$ cat config.mk
export PLATFORM = ihp-sg13g2
export DESIGN_NAME = ls1u_bus_sequencer_flat
export DESIGN_NICKNAME = d
export VERILOG_FILES = /design/src/rtl/ls1u_bus_sequencer_pkg.sv /design/src/rtl/ls1u_bus_sequencer_if.sv /design/src/rtl/ls1u_bus_sequencer_watchdog.sv /design/src/rtl/ls1u_bus_sequencer.sv /design/src/flat_wrapper.sv
export SDC_FILE = /design/constraint.sdc
export NUM_CORES = 1
export LEC_CHECK = 0
export ABC_AREA = 1
export BUFFER_PORTS_ARGS = -buffer_cell sg13g2_buf_2
export CAP_MARGIN = 20
export CORE_UTILIZATION = 25
export CTS_BUF_LIST = sg13g2_buf_4 sg13g2_buf_8
export DETAILED_ROUTE_END_ITERATION = 10
export GPL_TIMING_DRIVEN = 0
export PLACE_DENSITY = 0.47
export SLEW_MARGIN = 20
export SYNTH_ARGS = -nofsm -noshare
export SYNTH_HDL_FRONTEND = slang
export SYNTH_HIERARCHICAL = 1
export SYNTH_SLANG_ARGS = --single-unit
$ cat constraint.sdc
create_clock -name clk -period 3 [get_ports clk]
set_input_delay 0.3 -clock clk [delete_from_list [all_inputs] [get_ports clk]]
set_output_delay 0.3 -clock clk [all_outputs]
set_load 0.02 [all_outputs]
$ cat src/rtl/ls1u_bus_sequencer_pkg.sv
// Shared types for the KC-LS1u bus sequencer.
//   state_e    : transaction state machine encoding
//   req_kind_e : kind of the transaction currently owned by the sequencer
//   DefaultTimeout : default watchdog limit in cycles
package ls1u_bus_pkg;

  typedef enum logic [2:0] {
    StIdle,
    StIfetch,
    StDread,
    StDwrite,
    StResp
  } state_e;

  typedef enum logic [1:0] {
    ReqFetch,
    ReqLoad,
    ReqStore
  } req_kind_e;

  localparam int unsigned DefaultTimeout = 255;

endpackage

$ cat src/rtl/ls1u_bus_sequencer_if.sv
// Request/response channel between the bus sequencer and bus_unit.
//   write_through_req : byte-lane write strobes      (master -> slave)
//   read_req          : single read request          (master -> slave)
//   pa                : transaction byte address     (master -> slave)
//   wt_data           : write data, byte duplicated  (master -> slave)
//   line_data         : read data                    (slave -> master)
//   trans_rdy         : transaction done             (slave -> master)
//   bus_error         : transaction failed           (slave -> master)
interface ls1u_bus_sequencer_if #(
  parameter int unsigned ADDR_W = 24
) ();

  logic [1:0]        write_through_req;
  logic              read_req;
  logic [ADDR_W-1:0] pa;
  logic [15:0]       wt_data;
  logic [15:0]       line_data;
  logic              trans_rdy;
  logic              bus_error;

  modport master (
    output write_through_req,
    output read_req,
    output pa,
    output wt_data,
    input  line_data,
    input  trans_rdy,
    input  bus_error
  );

  modport slave (
    input  write_through_req,
    input  read_req,
    input  pa,
    input  wt_data,
    output line_data,
    output trans_rdy,
    output bus_error
  );

endinterface

$ cat src/rtl/ls1u_bus_sequencer_watchdog.sv
// Per-transaction watchdog: saturating cycle counter.
//   clk, rst : clock, asynchronous active-high reset
//   clear    : restart the count (asserted on grant)
//   enable   : count this cycle (asserted while a transaction is busy)
//   expired  : the current busy cycle is the Limit-th one; never fires when Limit is 0
module ls1u_bus_watchdog #(
  parameter int unsigned Limit = 255
) (
  input  logic clk,
  input  logic rst,
  input  logic clear,
  input  logic enable,
  output logic expired
);

  localparam int unsigned    CntW    = (Limit > 1) ? $clog2(Limit) : 1;
  // Limit == 0 wraps here, but expired is masked off in that case.
  localparam logic [CntW-1:0] LastCnt = CntW'(Limit - 1);

  logic [CntW-1:0] count_q;

  always_ff @(posedge clk or posedge rst) begin
    if (rst) begin
      count_q <= '0;
    end else if (clear) begin
      count_q <= '0;
    end else if (enable && (count_q != '1)) begin
      count_q <= count_q + 1'b1;
    end
  end

  assign expired = (Limit != 0) && enable && (count_q == LastCnt);

endmodule

$ cat src/rtl/ls1u_bus_sequencer.sv
// Cache-less bus sequencer: arbitrates instruction fetches and data accesses onto bus_unit.
//   clk, rst                    : clock, asynchronous active-high reset
//   ifetch_req, iaddr           : fetch request (held until instr_ready), word address
//   instr, instr_ready          : last fetched word, one-cycle completion pulse
//   dread, dwrite, daddr, dwdata: data request (held until dready), byte address, write byte
//   drdata, dready              : last read byte, one-cycle completion pulse
//   *_acc_fault                 : one-cycle fault pulses on bus error or watchdog expiry
//   bus                         : registered request channel to bus_unit
module ls1u_bus_sequencer
  import ls1u_bus_pkg::*;
#(
  parameter int unsigned ADDR_W  = 24,
  parameter int unsigned TIMEOUT = DefaultTimeout
) (
  input  logic                 clk,
  input  logic                 rst,
  input  logic                 ifetch_req,
  input  logic [22:0]          iaddr,
  output logic [15:0]          instr,
  output logic                 instr_ready,
  input  logic                 dread,
  input  logic                 dwrite,
  input  logic [23:0]          daddr,
  input  logic [7:0]           dwdata,
  output logic [7:0]           drdata,
  output logic                 dready,
  output logic                 ins_acc_fault,
  output logic                 load_acc_fault,
  output logic                 store_acc_fault,
  ls1u_bus_sequencer_if.master bus
);

  state_e            state_q, state_d;
  req_kind_e         kind_q;
  logic              last_data_q;
  logic              lane_q;
  logic [ADDR_W-1:0] pa_q;
  logic [15:0]       wt_data_q;
  logic [15:0]       instr_q;
  logic [7:0]        drdata_q;
  logic              read_req_q;
  logic [1:0]        wtr_q;
  logic              instr_ready_q;
  logic              dready_q;
  logic [2:0]        fault_q;  // {store, load, ins}

  logic data_req, grant_fetch, grant_data, busy, done, fault, expired;

  assign data_req = dread | dwrite;
  assign busy     = (state_q == StIfetch) || (state_q == StDread) || (state_q == StDwrite);

  always_comb begin
    state_d     = state_q;
    grant_fetch = 1'b0;
    grant_data  = 1'b0;
    done        = 1'b0;
    fault       = 1'b0;
    case (state_q)
      StIdle: begin
        // Data normally wins; a fetch pending right after a data grant wins instead.
        if (data_req && !(last_data_q && ifetch_req)) begin
          grant_data = 1'b1;
          state_d    = dwrite ? StDwrite : StDread;
        end else if (ifetch_req) begin
          grant_fetch = 1'b1;
          state_d     = StIfetch;
        end
      end
      StIfetch, StDread, StDwrite: begin
        fault = bus.bus_error | expired;
        done  = fault | bus.trans_rdy;
        if (done) begin
          state_d = StResp;
        end
      end
      StResp:  state_d = StIdle;
      default: state_d = StIdle;
    endcase
  end

  ls1u_bus_watchdog #(
    .Limit(TIMEOUT)
  ) u_watchdog (
    .clk    (clk),
    .rst    (rst),
    .clear  (grant_fetch | grant_data),
    .enable (busy),
    .expired(expired)
  );

  always_ff @(posedge clk or posedge rst) begin
    if (rst) begin
      state_q       <= StIdle;
      kind_q        <= ReqFetch;
      last_data_q   <= 1'b0;
      lane_q        <= 1'b0;
      pa_q          <= '0;
      wt_data_q     <= '0;
      instr_q       <= '0;
      drdata_q      <= '0;
      read_req_q    <= 1'b0;
      wtr_q         <= '0;
      instr_ready_q <= 1'b0;
      dready_q      <= 1'b0;
      fault_q       <= '0;
    end else begin
      state_q       <= state_d;
      instr_ready_q <= done && (kind_q == ReqFetch);
      dready_q      <= done && (kind_q != ReqFetch);
      fault_q       <= {fault && (kind_q == ReqStore),
                        fault && (kind_q == ReqLoad),
                        fault && (kind_q == ReqFetch)};
      if (grant_fetch) begin
        kind_q      <= ReqFetch;
        last_data_q <= 1'b0;
        pa_q        <= ADDR_W'({iaddr, 1'b0});
        read_req_q  <= 1'b1;
        wtr_q       <= '0;
      end
      if (grant_data) begin
        kind_q      <= dwrite ? ReqStore : ReqLoad;
        last_data_q <= 1'b1;
        lane_q      <= daddr[0];
        pa_q        <= ADDR_W'(daddr);
        wt_data_q   <= {dwdata, dwdata};
        read_req_q  <= ~dwrite;
        wtr_q       <= dwrite ? {daddr[0], ~daddr[0]} : 2'b00;
      end
      if (done) begin
        read_req_q <= 1'b0;
        wtr_q      <= '0;
        // Return registers only update on a clean completion.
        if (!fault) begin
          if (kind_q == ReqFetch) begin
            instr_q <= bus.line_data;
          end else if (kind_q == ReqLoad) begin
            drdata_q <= lane_q ? bus.line_data[15:8] : bus.line_data[7:0];
          end
        end
      end
    end
  end

  assign instr                 = instr_q;
  assign drdata                = drdata_q;
  assign instr_ready           = instr_ready_q;
  assign dready                = dready_q;
  assign ins_acc_fault         = fault_q[0];
  assign load_acc_fault        = fault_q[1];
  assign store_acc_fault       = fault_q[2];
  assign bus.pa                = pa_q;
  assign bus.wt_data           = wt_data_q;
  assign bus.read_req          = read_req_q;
  assign bus.write_through_req = wtr_q;

endmodule

$ cat src/flat_wrapper.sv
// flat-port wrapper written by rule: the top's interface ports become plain ports
module ls1u_bus_sequencer_flat import ls1u_bus_pkg::*;
#(
  parameter int unsigned ADDR_W  = 24,
  parameter int unsigned TIMEOUT = DefaultTimeout
)
  (clk, rst, ifetch_req, iaddr, instr, instr_ready, dread, dwrite, daddr, dwdata, drdata, dready, ins_acc_fault, load_acc_fault, store_acc_fault, bus_write_through_req, bus_read_req, bus_pa, bus_wt_data, bus_line_data, bus_trans_rdy, bus_bus_error);
  ls1u_bus_sequencer_if #(.ADDR_W(ADDR_W)) bus_i ();
  input  logic clk;
  input  logic rst;
  input  logic ifetch_req;
  input  logic [22:0] iaddr;
  output logic [15:0] instr;
  output logic instr_ready;
  input  logic dread;
  input  logic dwrite;
  input  logic [23:0] daddr;
  input  logic [7:0] dwdata;
  output logic [7:0] drdata;
  output logic dready;
  output logic ins_acc_fault;
  output logic load_acc_fault;
  output logic store_acc_fault;
  output wire logic [$bits(bus_i.write_through_req)-1:0] bus_write_through_req;
  output wire logic [$bits(bus_i.read_req)-1:0] bus_read_req;
  output wire logic [$bits(bus_i.pa)-1:0] bus_pa;
  output wire logic [$bits(bus_i.wt_data)-1:0] bus_wt_data;
  input wire logic [$bits(bus_i.line_data)-1:0] bus_line_data;
  input wire logic [$bits(bus_i.trans_rdy)-1:0] bus_trans_rdy;
  input wire logic [$bits(bus_i.bus_error)-1:0] bus_bus_error;
  assign bus_write_through_req = bus_i.write_through_req;
  assign bus_read_req = bus_i.read_req;
  assign bus_pa = bus_i.pa;
  assign bus_wt_data = bus_i.wt_data;
  assign bus_i.line_data = bus_line_data;
  assign bus_i.trans_rdy = bus_trans_rdy;
  assign bus_i.bus_error = bus_bus_error;
  ls1u_bus_sequencer #(.ADDR_W(ADDR_W), .TIMEOUT(TIMEOUT)) u_core (.clk(clk), .rst(rst), .ifetch_req(ifetch_req), .iaddr(iaddr), .instr(instr), .instr_ready(instr_ready), .dread(dread), .dwrite(dwrite), .daddr(daddr), .dwdata(dwdata), .drdata(drdata), .dready(dready), .ins_acc_fault(ins_acc_fault), .load_acc_fault(load_acc_fault), .store_acc_fault(store_acc_fault), .bus(bus_i));
endmodule
# --- Word-level counts from Yosys, hierarchy flattened ---
# Index checks and enable logic that the tools add are counted.
classes:
  add_sub_neg: 1
  eq_ne: 9
  muxes: 28
  bitwise: 8
  reduce_logical: 22
ops:
  columns: ["op", "count"]
  rows:
  - ["$mux 24", 2]
  - ["$mux 8", 3]
  - ["$mux 1", 13]
  - ["$mux 2", 6]
  - ["$logic_and 1x1->1", 9]
  - ["$mux 3", 3]
  - ["$add 8x1->8 const B", 1]
  - ["$eq 8x8->1 const B", 1]
  - ["$ne 8x8->1 const B", 1]
  - ["$eq 3x2->1 const B", 2]
  - ["$pmux 3 s2", 1]
  - ["$reduce_bool 2->1", 3]
  - ["$not 1->1", 4]
  - ["$or 1x1->1", 4]
  - ["$reduce_and 4->1", 1]
  - ["$eq 3x1->1 const B", 1]
  - ["$logic_not 3->1", 1]
  - ["$ne 3x2->1 const B", 1]
  - ["$reduce_and 3->1", 1]
  - ["$reduce_bool 3->1", 1]
  - ["$reduce_or 3->1", 1]
  - ["$eq 2x1->1 const B", 1]
  - ["$eq 2x2->1 const B", 1]
  - ["$logic_not 2->1", 1]
  - ["4 further kinds", 5]
word_totals:
  ff_bits: 87
  inputBits: 78
  output_inout_bits: 72
  elab_cells: 82

# --- Logic depth before layout (Yosys ltp) ---
# Gate-level depths: netlist (run 1).
depth:
  ltp_word: 8
  mapped_depth: 12
  depth_no_buf: 11

# --- Cells and area by module ---
# The synthesis (run 1) kept the hierarchy.
modules_own_cells:
  columns: ["mod", "instances", "cells_per_inst", "area_each_um2", "seq_area_each_um2"]
  rows:
  - ["ls1u_bus_sequencer", 1, 401, 6225.2, 3478.2]
  - ["ls1u_bus_watchdog", 1, 60, 843.7, 391.9]

# --- Least setup slack after synthesis (run 1) ---
# No wires, ideal clock.
synth_path:
  path_type: "reg2reg"
  startpoint: "register u_core.state_q[2]"
  endpoint: "register u_core.drdata_q[0] (netlist: u_core/drdata[0])"
  setup_ps: 120
  arrival_time_ps: 1176
  required_time_ps: 2880
  setup_slack_ps: 1705
  stages_incl_launch_ff: 13
  path_buffers: 1
  period_less_slack_ps: 1295
  cell_sequence: "dfrbpq_1 > inv_4 > nor2b_2 > nand3_1 > nor4_1 > nor2_2 > inv_2 > nor2_1 > nor2b_2 > buf_8 > nand2_2 > nand2_1 > nand2_1"
synth_between:
  elab_chain_cells: 8
  elab_cells_between_ends: 13
  cone_classes: "eq/ne: 3; mux: 2; bitwise: 3; reduce/logical: 5"
synth_lines:
  columns: ["item", "line", "rtl"]
  rows:
  - ["start: declaration", "ls1u_bus_sequencer.sv:33", "state_e state_q, state_d;"]
  - ["start signal: assignment", "ls1u_bus_sequencer.sv:93", "state_q <= StIdle;"]
  - ["start signal: assignment", "ls1u_bus_sequencer.sv:107", "state_q <= state_d;"]
  - ["$eq 3x1->1 or $eq 3x2->1 (tied branches)", "ls1u_bus_sequencer.sv:50", "assign busy = (state_q == StIfetch) || (state_q == StDread) || (state_q == StDwrite);"]
  - ["$logic_or 1x1->1", "ls1u_bus_sequencer.sv:50", null]
  - ["$logic_or 1x1->1 (*)", "ls1u_bus_sequencer.sv:50", null]
  - ["named net u_core.busy", "ls1u_bus_sequencer.sv:47", "logic data_req, grant_fetch, grant_data, busy, done, fault, expired;"]
  - ["$logic_and 1x1->1 (*)", "ls1u_bus_sequencer_watchdog.sv:32", "assign expired = (Limit != 0) && enable && (count_q == LastCnt);"]
  - ["named net u_core.expired", "ls1u_bus_sequencer.sv:47", null]
  - ["$or 1x1->1 (*)", "ls1u_bus_sequencer.sv:70", "fault = bus.bus_error | expired;"]
  - ["$or 1x1->1 or $mux 1 (tied branches)", "ls1u_bus_sequencer.sv:71, ls1u_bus_sequencer.sv:58", null]
  - ["$mux 1 or $not 1->1 (tied branches)", null, null]
  - ["$reduce_and 4->1 (no source line) (*)", null, null]
  - ["end signal: assignment", "ls1u_bus_sequencer.sv:137", "drdata_q <= lane_q ? bus.line_data[15:8] : bus.line_data[7:0];"]
  - ["end: declaration", "ls1u_bus_sequencer.sv:40", "logic [7:0] drdata_q;"]
# Mark *: on every way through the listed nets, which the timed path passes. The rest lies on a longest branch.
# A chain may end at the register's enable or synchronous reset.

# --- Final worst setup path (run 1) ---
layout_path:
  startpoint: "register u_core.state_q[2]"
  endpoint: "register u_core.drdata_q[5] (netlist: u_core/drdata[5])"
# The elaborated chain is that of the path after synthesis.

==> results of run 1 <==
## synth_stat cells
master and number:
sg13g2_nand3b_1 1, sg13g2_mux2_1 8, sg13g2_xnor2_1 2, sg13g2_nor2_1 9, sg13g2_o21ai_1 15, sg13g2_inv_2 1
sg13g2_xor2_1 1, sg13g2_nand4_1 4, sg13g2_a21oi_1 25, sg13g2_nor2b_2 5, sg13g2_nand2b_1 24, sg13g2_nand2_1 152
sg13g2_dfrbpq_1 79, sg13g2_buf_4 1, sg13g2_nor3_2 2, sg13g2_nand3_1 22, sg13g2_a22oi_1 1, sg13g2_buf_8 2
sg13g2_inv_4 1, sg13g2_a21o_1 1, sg13g2_nand2_2 25, sg13g2_buf_2 6, sg13g2_inv_1 47, sg13g2_nor3_1 2
sg13g2_buf_1 17, sg13g2_nor2_2 4, sg13g2_nor2b_1 3, sg13g2_nor4_1 1
## per-layer routing
layer   global-route usage, %  share of wire (%)  up-vias
Metal1                      -                  -     1884
Metal2                   13.9                 53     1510
Metal3                   10.0                 47       19
Metal4                      0               0.34        0
Metal5                      0                  0        -
## cell usage in the layout, fill, tap and decap left out, drive strengths merged, types with 8 or more instances in the layout
master	n
buf	223
nand3	22
nand2	177
inv	50
a21oi	25
nor2	13
dfrbpq	79
o21ai	15
nor2b	8
mux2	8
nand2b	24
## cell families after synthesis
kind of cell / synth area share, %
simple gates: 29.9
flops: 54.7
buf+inv: 7.26
compound gates: 5.47
mux: 2.05
xor+xnor: 0.616
## state kept, by name, summed over array words and instances (netlist names)
register	count
u_core/dready	1
u_core/bus.write_through_req	2
u_core/bus.wt_data	8
u_core/drdata	8
u_core/instr_ready	1
u_core/kind_q	2
u_core/instr	16
u_core/bus.read_req	1
u_core/u_watchdog/count_q	8
u_core/lane_q	1
u_core/fault_q	3
u_core/last_data_q	1
u_core/state_q	3
u_core/bus.pa	24
## worst max-delay path, cell delays in order, from the launching register on
cell	delay [ps]
sg13g2_dfrbpq_1	210
sg13g2_inv_4	30
sg13g2_nor2b_2	100
sg13g2_buf_1	180
sg13g2_nand3_1	130
sg13g2_nor4_1	180
sg13g2_nor2_2	90
sg13g2_inv_2	60
sg13g2_nor2_1	60
sg13g2_nor2b_2	60
sg13g2_buf_8	80
sg13g2_buf_1	160
sg13g2_nand2_2	170
sg13g2_nand2_1	80
sg13g2_nand2_1	50
## worst max path at each step
| stage | startpoint | endpoint | slack, ps | depth (start not counted) |
|---|---|---|---|---|
| 6_report | u_core/state_q[2] | u_core/drdata[5] | 1230 | 14 |
| 3_3_place_gp | rst | u_core/instr[8] | 590 | 2 |
| 4_1_cts | u_core/state_q[2] | u_core/drdata[5] | 1230 | 14 |
| 3_5_place_dp | u_core/state_q[2] | u_core/drdata[5] | 1250 | 14 |
| 2_1_floorplan | rst | u_core/bus.pa[0] | 1250 | 1 |
| 5_1_grt | u_core/state_q[2] | u_core/drdata[2] | 1070 | 14 |
## final cells by class
type                            instances  area share, %
Clock buffer                           17           4.43
Multi-Input combinational cell        307           29.7
Buffer                                 26           2.65
Timing Repair Buffer                  180           17.4
Sequential cell                        79           42.8
Clock inverter                          1         0.0601
Inverter                               49           3.03
## where the power goes
part / internal (mW) / switching [mW]
clock: 0.413 / 0.283
sequential: 2.03 / 0.158
combinational: 0.614 / 0.913
total: 3.06 / 1.36
## through the flow
step | cells | power (mW) | utilization (%) | instance area, um^2
CTS | 659 | 4.49 | 32.5 | 9050
global placement | 610 | 3.70 | 30.2 | 8420
floorplan | 461 | 3.10 | - | 7070
detailed placement | 641 | 3.77 | 31.0 | 8650
global route | 659 | 4.69 | 32.5 | 9050
finish | 659 | 4.42 | 32.5 | 9050
==> results.toml, run 1 <==
[clock_tree]
cts_sinks = 79
htreeDepth = 4
clk-insertion-delay-late_ps = 230
hold_bufs_at_cts = 0
cells_resized_by_post_cts_repair = 0
cts-root-buf = "sg13g2_buf_8"
tritoncts_clock_tree = "built"
path_clk_slew_ps = 30
cts-buffers-inserted = 17
postCtsSetupRepairBufs = 0
clockBufferDepth = 2

[power]
vdd_drop_max_mv = 5.43
pwr_density_cell_nw_per_um2 = 488
leakage_nw = 1220

[yosys]
synthesis.instances = 461
post_synth.cell_area_avg_um2 = 15.3
ys.warnings.count = 5
synth_top_cells_by_area = "sg13g2_dfrbpq_1 55%, sg13g2_nand2_1 16%, sg13g2_nand2_2 3.9%"
post_synth_num_cell_types = 28
synth.top_cell.area_share_pct = 54.7
synth.largest_area_cell = "sg13g2_dfrbpq_1"
ys_seq_area_share_pct = 54.7
post_synthesis_instance_area_um2 = 7070
synth_nets = 539
postSynthRegisterBits = 79

[outcome]
violations = "fanout limit"
run_status = "finished, violations left"

[die]
start_util_pct = 25.4
tap_cells = 0
die_width_um = 203
dieHeight_um = 203
dieArea_um2 = 41300
row_count = 44
design.portCount = 150
core_region_area_um2 = 27900

[critical_path]
rr_endpoint = "u_core/drdata[5]"
reg2regPathDepth = 14
setup.reg_to_reg.worst_slack_ps = 1230
cp.arrival_ps = 1880
worst-path-max-fanout = 8
timing.setup.critical_path_class = "reg -> reg"
critical_path_capture_point_type = "flip-flop"
critPathLaunchType = "flip-flop"
critPathRequiredTime_ps = 3110
worst_r2r_startpoint = "u_core/state_q[2]"

[route]
avgViaCountPerCell = 5.18
drt.antenna.violating_nets = 0
dr_wl_metal4_um = 61
routed_wirelength_um = 17800
metal3_wire_length_um = 8300
via_count = 3413
drt_iter0_drc = 130
wirelength_metal2_um = 9480
post-route-drc-count = 0
drt_pass1_iterations = 4
routed_wire_length_per_instance_um = 27.1

[sta]
number_of_max_fanout_violations_in_the_final_report = 1
finalSetupViolations = 0
layout_min_cycle_time_ps = 1770
setup_tns_ps = 0
hold_slack_ps = 240
worstMarginPinSlew_ps = 268
rsz0062_at_grt = "no"
timing.fmax_ghz = 0.566
clock_skew_ps = 3.00
timing.slew.headroom_pct = 89.3
final_critical_path_setup_slack_ps = 1230
post-route-period-util_pct = 58.9
hold_violations = 0
final_max_slew_viol_count = 0

[cells_and_area]
fillers = 1881
n_antenna_cell = 0
nNetsFinal = 738
growth_of_design_area_from_synthesis_to_finish_pct = 28.1
post_route_cells_drive_above_1_share_pct = 32.3
final-seq-area_um2 = 3870
multi_input_comb_area_um2 = 2690

[place]
io_buffer_count = 149
detailed_place_hpwl_um = 14500
gpl.final_weighted_congestion = 0.575
place_ws_ps = 1250

[job]
maxCapViolations = 0

[global_route]
grt_pass1_wl_um = 26600
grt_max_degree = 17
initial_antenna_violation_count = 0
gr-usage-all-layers_pct = 5.88
first_global_vias = 3743
overflow_left_after_global_routing = 0

[worst_hold_path]
hold_ep = "u_core/instr[8]"
worst_hold_path_type = "in -> reg"
worst_hold_startpoint = "bus_line_data[8]"
hold-path-cell-count = 3
Note: power is estimated with default switching activity, not from simulation.
==> run 2: changes to the inputs <==
- ABC_AREA: 1 -> 0
- PLACE_DENSITY: 0.47 -> 0.5
- clock period: 3 -> 1.5 ns (I/O delays scaled with it)
==> run 2 against run 1 <==
The flow finishes with violations (fanout limit, setup timing); maximum frequency increased by 13%; clock skew about the same; non-clock buffer count increased by 3; synthesized cell count decreased by 41%; sequential share of layout area increased by 2.3 points; clock-buffer cell count unchanged; hold slack got worse by 160 ps; global-route usage decreased by 0.48 points; final area decreased by 5.1%; register-to-register slack got worse by 1300 ps; worst setup slack got worse by 1300 ps; critical endpoint is now u_core/instr[5].
==> results.toml, run 2 <==
[outcome]
run_status = "finished, violations left"
violations = "fanout limit, setup timing"

[sta]
hold_violations = 0
number_of_max_fanout_violations_in_the_final_report = 1
clock_skew_ps = 3.25
post-route-period-util_pct = 104
timing.fmax_ghz = 0.639
timing.slew.headroom_pct = 89.3
layout_min_cycle_time_ps = 1570
final_critical_path_setup_slack_ps = -66.1
finalSetupViolations = 17
worstMarginPinSlew_ps = 267
rsz0062_at_grt = "yes"
final_max_slew_viol_count = 0

[clock_tree]
clk-insertion-delay-late_ps = 230
cts_sinks = 79
clockBufferDepth = 2
tritoncts_clock_tree = "built"
cts-buffers-inserted = 17
path_clk_slew_ps = 30
cts-root-buf = "sg13g2_buf_8"
htreeDepth = 4

[die]
dieArea_um2 = 38300
row_count = 42
core_region_area_um2 = 25500
start_util_pct = 25.4
die_width_um = 196
dieHeight_um = 196
tap_cells = 0
design.portCount = 150

[yosys]
ys_dominant_reg_cell = "sg13g2_dfrbpq_1"
synthesis.instances = 274
postSynthRegisterBits = 79
post_synth_num_cell_types = 26
fraction_of_synthesized_area_in_multiplexers_pct = 25.4
synth.largest_area_cell = "sg13g2_dfrbpq_1"
leading_cell_type_by_number_of_instances_after_synthesis = "sg13g2_mux2_1"
synth_simple_gate_area_share_pct = 9.09
post_synthesis_instance_area_um2 = 6460
ys_seq_area_share_pct = 59.9
synth_top_cells_by_area = "sg13g2_dfrbpq_1 60%, sg13g2_mux2_1 24%, sg13g2_buf_1 2.1%"
post_synth.cell_area_avg_um2 = 23.6
largest_family_of_logic_cells_by_synthesized_area = "multiplexers"
ys.warnings.count = 5
synth_xor_xnor_area_share_pct = 0
synth_compound_gate_area_share_pct = 2.05
synth_nets = 352
synth_top_cells_by_count = "84 x sg13g2_mux2_1, 79 x sg13g2_dfrbpq_1, 19 x sg13g2_buf_1"
synth.top_cell.area_share_pct = 59.9

[route]
via_count = 2665
avgViaCountPerCell = 5.55
drt_iter0_drc = 95
routed_wire_length_per_instance_um = 31.7
drt.antenna.violating_nets = 0
routed_wirelength_um = 15200
drt_pass1_iterations = 4
post-route-drc-count = 0

[power]
internal-power_mw = 6.57
vdd_drop_max_mv = 10.2
power.share.clock_pct = 15.5
sequentialPowerShare_pct = 50.1
combinational_share_of_power_pct = 34.4
p_sw_share_pct = 26.6
leakage_nw = 1110
total_switching_power_mw = 2.38
total_power_mw = 8.95
pwr_density_cell_nw_per_um2 = 1040

[cells_and_area]
post_route_cells_drive_above_1_share_pct = 41.3
largest_reg_flops = 24
layout_commonest_cell = "sg13g2_buf_2"
growth_of_design_area_from_synthesis_to_finish_pct = 32.9
fin_area_um2 = 8590
nNetsFinal = 559
layout.cells.most_common_list = "157 x sg13g2_buf_2, 84 x sg13g2_mux2_1, 77 x sg13g2_dfrbpq_1, 47 x sg13g2_buf_1, 19 x sg13g2_buf_8"
layout.cells.non_filler = 480
n_antenna_cell = 0

[global_route]
first_global_vias = 3007
grt_pass1_wl_um = 22500
grt_max_degree = 17
overflow_left_after_global_routing = 0
initial_antenna_violation_count = 0
gr-usage-all-layers_pct = 5.40

[place]
io_buffer_count = 149
dp.cells = 445
postPlaceCellArea_um2 = 7980
detailed_place_hpwl_um = 12000
gpl.final_weighted_congestion = 0.571

[critical_path]
path_depth = 12
worst-path-max-fanout = 3
cp.arrival_ps = 1680
cpMostUsedCell = "sg13g2_buf_2"
path_cells = "or2_2 -> nor2b_2 -> and4_1 -> and2_1 -> or3_1 -> nand3b_1 -> buf_4 -> nor4_2 -> buf_2 -> buf_8 -> buf_2 -> mux2_1"
cp_slowest_stage_delay_ps = 190
critical-path-top-delay-family = "simple AND/OR/NAND/NOR gates"
critPathRequiredTime_ps = 1610
timing.setup.critical_path_class = "reg -> reg"
critPathLaunchType = "flip-flop"
cpMaxStageDelayCell = "sg13g2_dfrbpq_2"
reg2regPathDepth = 12
critical_path_capture_point_type = "flip-flop"
critPathBufInv = 4

[worst_hold_path]
hold-path-cell-count = 2
worst_hold_path_type = "in -> reg"

[job]
maxCapViolations = 0
==> run 2: routing by layer <==
| metal | track usage, % | vias up | routed length, um | share of wire, % |
|---|---|---|---|---|
| Metal3 | 9.54 | 17 | 7460 | 49 |
| Metal1 | - | 1438 | - | - |
| Metal5 | 0 | - | 7 | 0.046 |
| Metal2 | 12.3 | 1208 | 7680 | 51 |
| Metal4 | 0 | 2 | 49 | 0.32 |
==> run 2: logic make-up (layout without fill, tap and decap cells) <==
family,Yosys count,after routing
AO/OA/AOI/OAI,14,14
buffers and inverters,31,237
flip-flops,79,79
multiplexers,90,90
AND/OR/NAND/NOR,60,60
==> run 2: worst paths after layout <==
path                                   startpoint                               to  slack, ps
worst max-delay path            u_core/state_q[1]                  u_core/instr[5]        -70
worst min-delay path                     daddr[0]  u_core/bus.write_through_req[0]         80
worst max register to register  u_core/state_q[1]                  u_core/instr[5]        -70
worst min register to register   u_core/kind_q[1]               u_core/instr_ready        290
max in group asynchronous                     rst                u_core/bus.pa[17]        490
min in group asynchronous                     rst     u_core/u_watchdog/count_q[3]        330
==> run 2: through the flow <==
stage               hold WS [ps]  setup TNS [ps]  worst slack, ps  util, %
finish                      80.5            -874            -66.1     33.8
global placement             281           -9290             -533     30.7
floorplan                    232           -2590             -193        -
CTS                         68.2            -994            -69.9     33.4
global route                62.8           -3100             -156     33.8
detailed placement           285          -11850             -804     31.4
==> run 2: final cells by class <==
type	count	area, um^2
multi-input cells	164	2370
clock buffers	17	401
plain buffers	20	169
clock inverters	1	5.44
fillers	1644	16900
repair buffers	189	1720
flip-flops and latches	79	3870
inverters	10	56.2
==> run 2: worst register-to-register path, delay by kind of cell, from the launching register on <==
kind,cells,stage delay [ps]
and+or+nand+nor,7,710
buffers and inverters,4,400
DFF,1,190
muxes,1,160
==> run 2: timing repair <==
action                                  CTS  global route
hold buffers                              0             0
setup buffers                             8            10
endpoints found under the setup margin   31            35
gates resized for setup                  10             4
pin swaps                                 3             2
==> run 2: power groups by stage <==
| stage | sequential [mW] | clock, mW | combinational [mW] |
|---|---|---|---|
| 2_1_floorplan | 4.92 | 0 | 1.39 |
| 3_3_place_gp | 4.50 | 0 | 2.94 |
| 3_5_place_dp | 4.51 | 0 | 3.03 |
| 4_1_cts | 4.50 | 1.43 | 3.08 |
| 5_1_grt | 4.58 | 1.50 | 3.34 |
| 6_report | 4.48 | 1.39 | 3.08 |
==> run 3: changes to the inputs <==
- ABC_AREA: 0 -> unset
- SKIP_CTS_REPAIR_TIMING: unset -> 1
==> run 3 against run 2 <==
The run still ends with fanout limit, setup timing unresolved; final area is 0.53% higher; sequential power is essentially flat; non-clock buffer count up 3; utilization is 0.18 points higher; critical path type unchanged.
==> results.toml, run 3 (synthesized netlist as in run 2, its figures left out) <==
[clock_tree]
htreeDepth = 4
path_clk_slew_ps = 30
cts_sinks = 79
clk-insertion-delay-late_ps = 230
tritoncts_clock_tree = "built"
cts-buffers-inserted = 17
clockBufferDepth = 2
cts-root-buf = "sg13g2_buf_8"

[outcome]
run_status = "finished, violations left"
violations = "fanout limit, setup timing"

[place]
gpl.final_weighted_congestion = 0.571
postPlaceCellArea_um2 = 7980
detailed_place_hpwl_um = 12000
place_ws_ps = -804
io_buffer_count = 149

[die]
tap_cells = 0
dieArea_um2 = 38300
row_count = 42
design.portCount = 150
die_width_um = 196
start_util_pct = 25.4
core_region_area_um2 = 25500
dieHeight_um = 196

[job]
maxCapViolations = 0

[route]
metal3_wire_length_um = 7430
dr_wl_metal4_um = 195
routed_wirelength_um = 15100
routed_wire_length_per_instance_um = 31.3
drt_pass1_iterations = 4
via_count = 2687
avgViaCountPerCell = 5.56
post-route-drc-count = 0
drt_iter0_drc = 69
drt.antenna.violating_nets = 0
wirelength_metal2_um = 7470

[global_route]
initial_antenna_violation_count = 0
first_global_vias = 2986
grt_max_degree = 17
overflow_left_after_global_routing = 0
gr-usage-all-layers_pct = 5.33
grt_pass1_wl_um = 22200

[sta]
final_critical_path_setup_slack_ps = -145
final_max_slew_viol_count = 0
hold_violations = 0
worstMarginPinSlew_ps = 265
rsz0062_at_grt = "yes"
post-route-period-util_pct = 110
finalSetupViolations = 24
timing.fmax_ghz = 0.608
timing.slew.headroom_pct = 89.4
layout_min_cycle_time_ps = 1650
number_of_max_fanout_violations_in_the_final_report = 1
clock_skew_ps = 3.70

[cells_and_area]
layout.cells.most_common_list = "153 x sg13g2_buf_2, 84 x sg13g2_mux2_1, 77 x sg13g2_dfrbpq_1, 54 x sg13g2_buf_1, 19 x sg13g2_buf_8"
layout_commonest_cell = "sg13g2_buf_2"
post-route-util_pct = 33.9
largest_reg_flops = 24
fillers = 1641
growth_of_design_area_from_synthesis_to_finish_pct = 33.7
n_antenna_cell = 0
fin_area_um2 = 8640
nNetsFinal = 562
post_route_cells_drive_above_1_share_pct = 40.2

[power]
leakage_nw = 1110
pwr_density_cell_nw_per_um2 = 1040
vdd_drop_max_mv = 9.95

[critical_path]
cpMostUsedCell = "sg13g2_buf_16"
cpMaxStageDelayCell = "sg13g2_dfrbpq_2"
critPathLaunchType = "flip-flop"
critPathRequiredTime_ps = 1610
cp_slowest_stage_delay_ps = 190
reg2regPathDepth = 12
path_depth = 12
critical_path_capture_point_type = "flip-flop"
critPathBufInv = 4
path_cells = "or2_2 -> nor2b_2 -> and4_1 -> and2_1 -> or3_1 -> nand3b_1 -> buf_4 -> nor4_2 -> buf_8 -> buf_16 -> buf_16 -> mux2_1"
cp.arrival_ps = 1760
timing.setup.critical_path_class = "reg -> reg"
critical-path-top-delay-family = "simple AND/OR/NAND/NOR gates"
worst-path-max-fanout = 8

[worst_hold_path]
worst_hold_path_type = "in -> reg"
hold-path-cell-count = 2
## run 3: final timing paths
| path | slack, ps | startpoint | to |
|---|---|---|---|
| min reg2reg | 300 | u_core/kind_q[1] | u_core/instr_ready |
| min | 80 | daddr[0] | u_core/bus.write_through_req[0] |
| max in group asynchronous | 510 | rst | u_core/bus.pa[17] |
| max reg2reg | -150 | u_core/state_q[0] | u_core/instr[15] |
| min in group asynchronous | 330 | rst | u_core/u_watchdog/count_q[3] |
| max | -150 | u_core/state_q[0] | u_core/instr[15] |
## run 3: layout make-up
class / instances / area (um^2) / area share [%]
Timing Repair Buffer: 192 / 1740 / 20.2
Buffer: 20 / 191 / 2.20
Clock buffer: 17 / 401 / 4.64
Clock inverter: 1 / 5.44 / 0.0630
Multi-Input combinational cell: 164 / 2370 / 27.4
Inverter: 10 / 56.2 / 0.651
Sequential cell: 79 / 3870 / 44.8
## run 3: through the flow
stage | power (mW) | cells | hold slack, ps | setup TNS (ps)
detailed placement | 7.54 | 445 | 285 | -11850
global route | 9.43 | 483 | 59.0 | -4720
CTS | 8.95 | 463 | 68.4 | -12010
finish | 8.96 | 483 | 80.9 | -2370
global placement | 7.44 | 423 | 281 | -9290
floorplan | 6.31 | 274 | 232 | -2590
## run 3: power breakdown
| group | total [mW] | internal, mW | switching (mW) |
|---|---|---|---|
| Combinational | 3.09 | 1.60 | 1.49 |
| Sequential | 4.49 | 4.16 | 0.327 |
| Clock | 1.38 | 0.826 | 0.554 |
## run 3: metal layers
| layer | vias to the layer above | share of wire (%) | GRT usage, % |
|---|---|---|---|
| Metal4 | 2 | 1.3 | 0 |
| Metal5 | - | 0.099 | 0 |
| Metal1 | 1442 | - | - |
| Metal2 | 1212 | 49 | 12.1 |
| Metal3 | 31 | 49 | 9.50 |
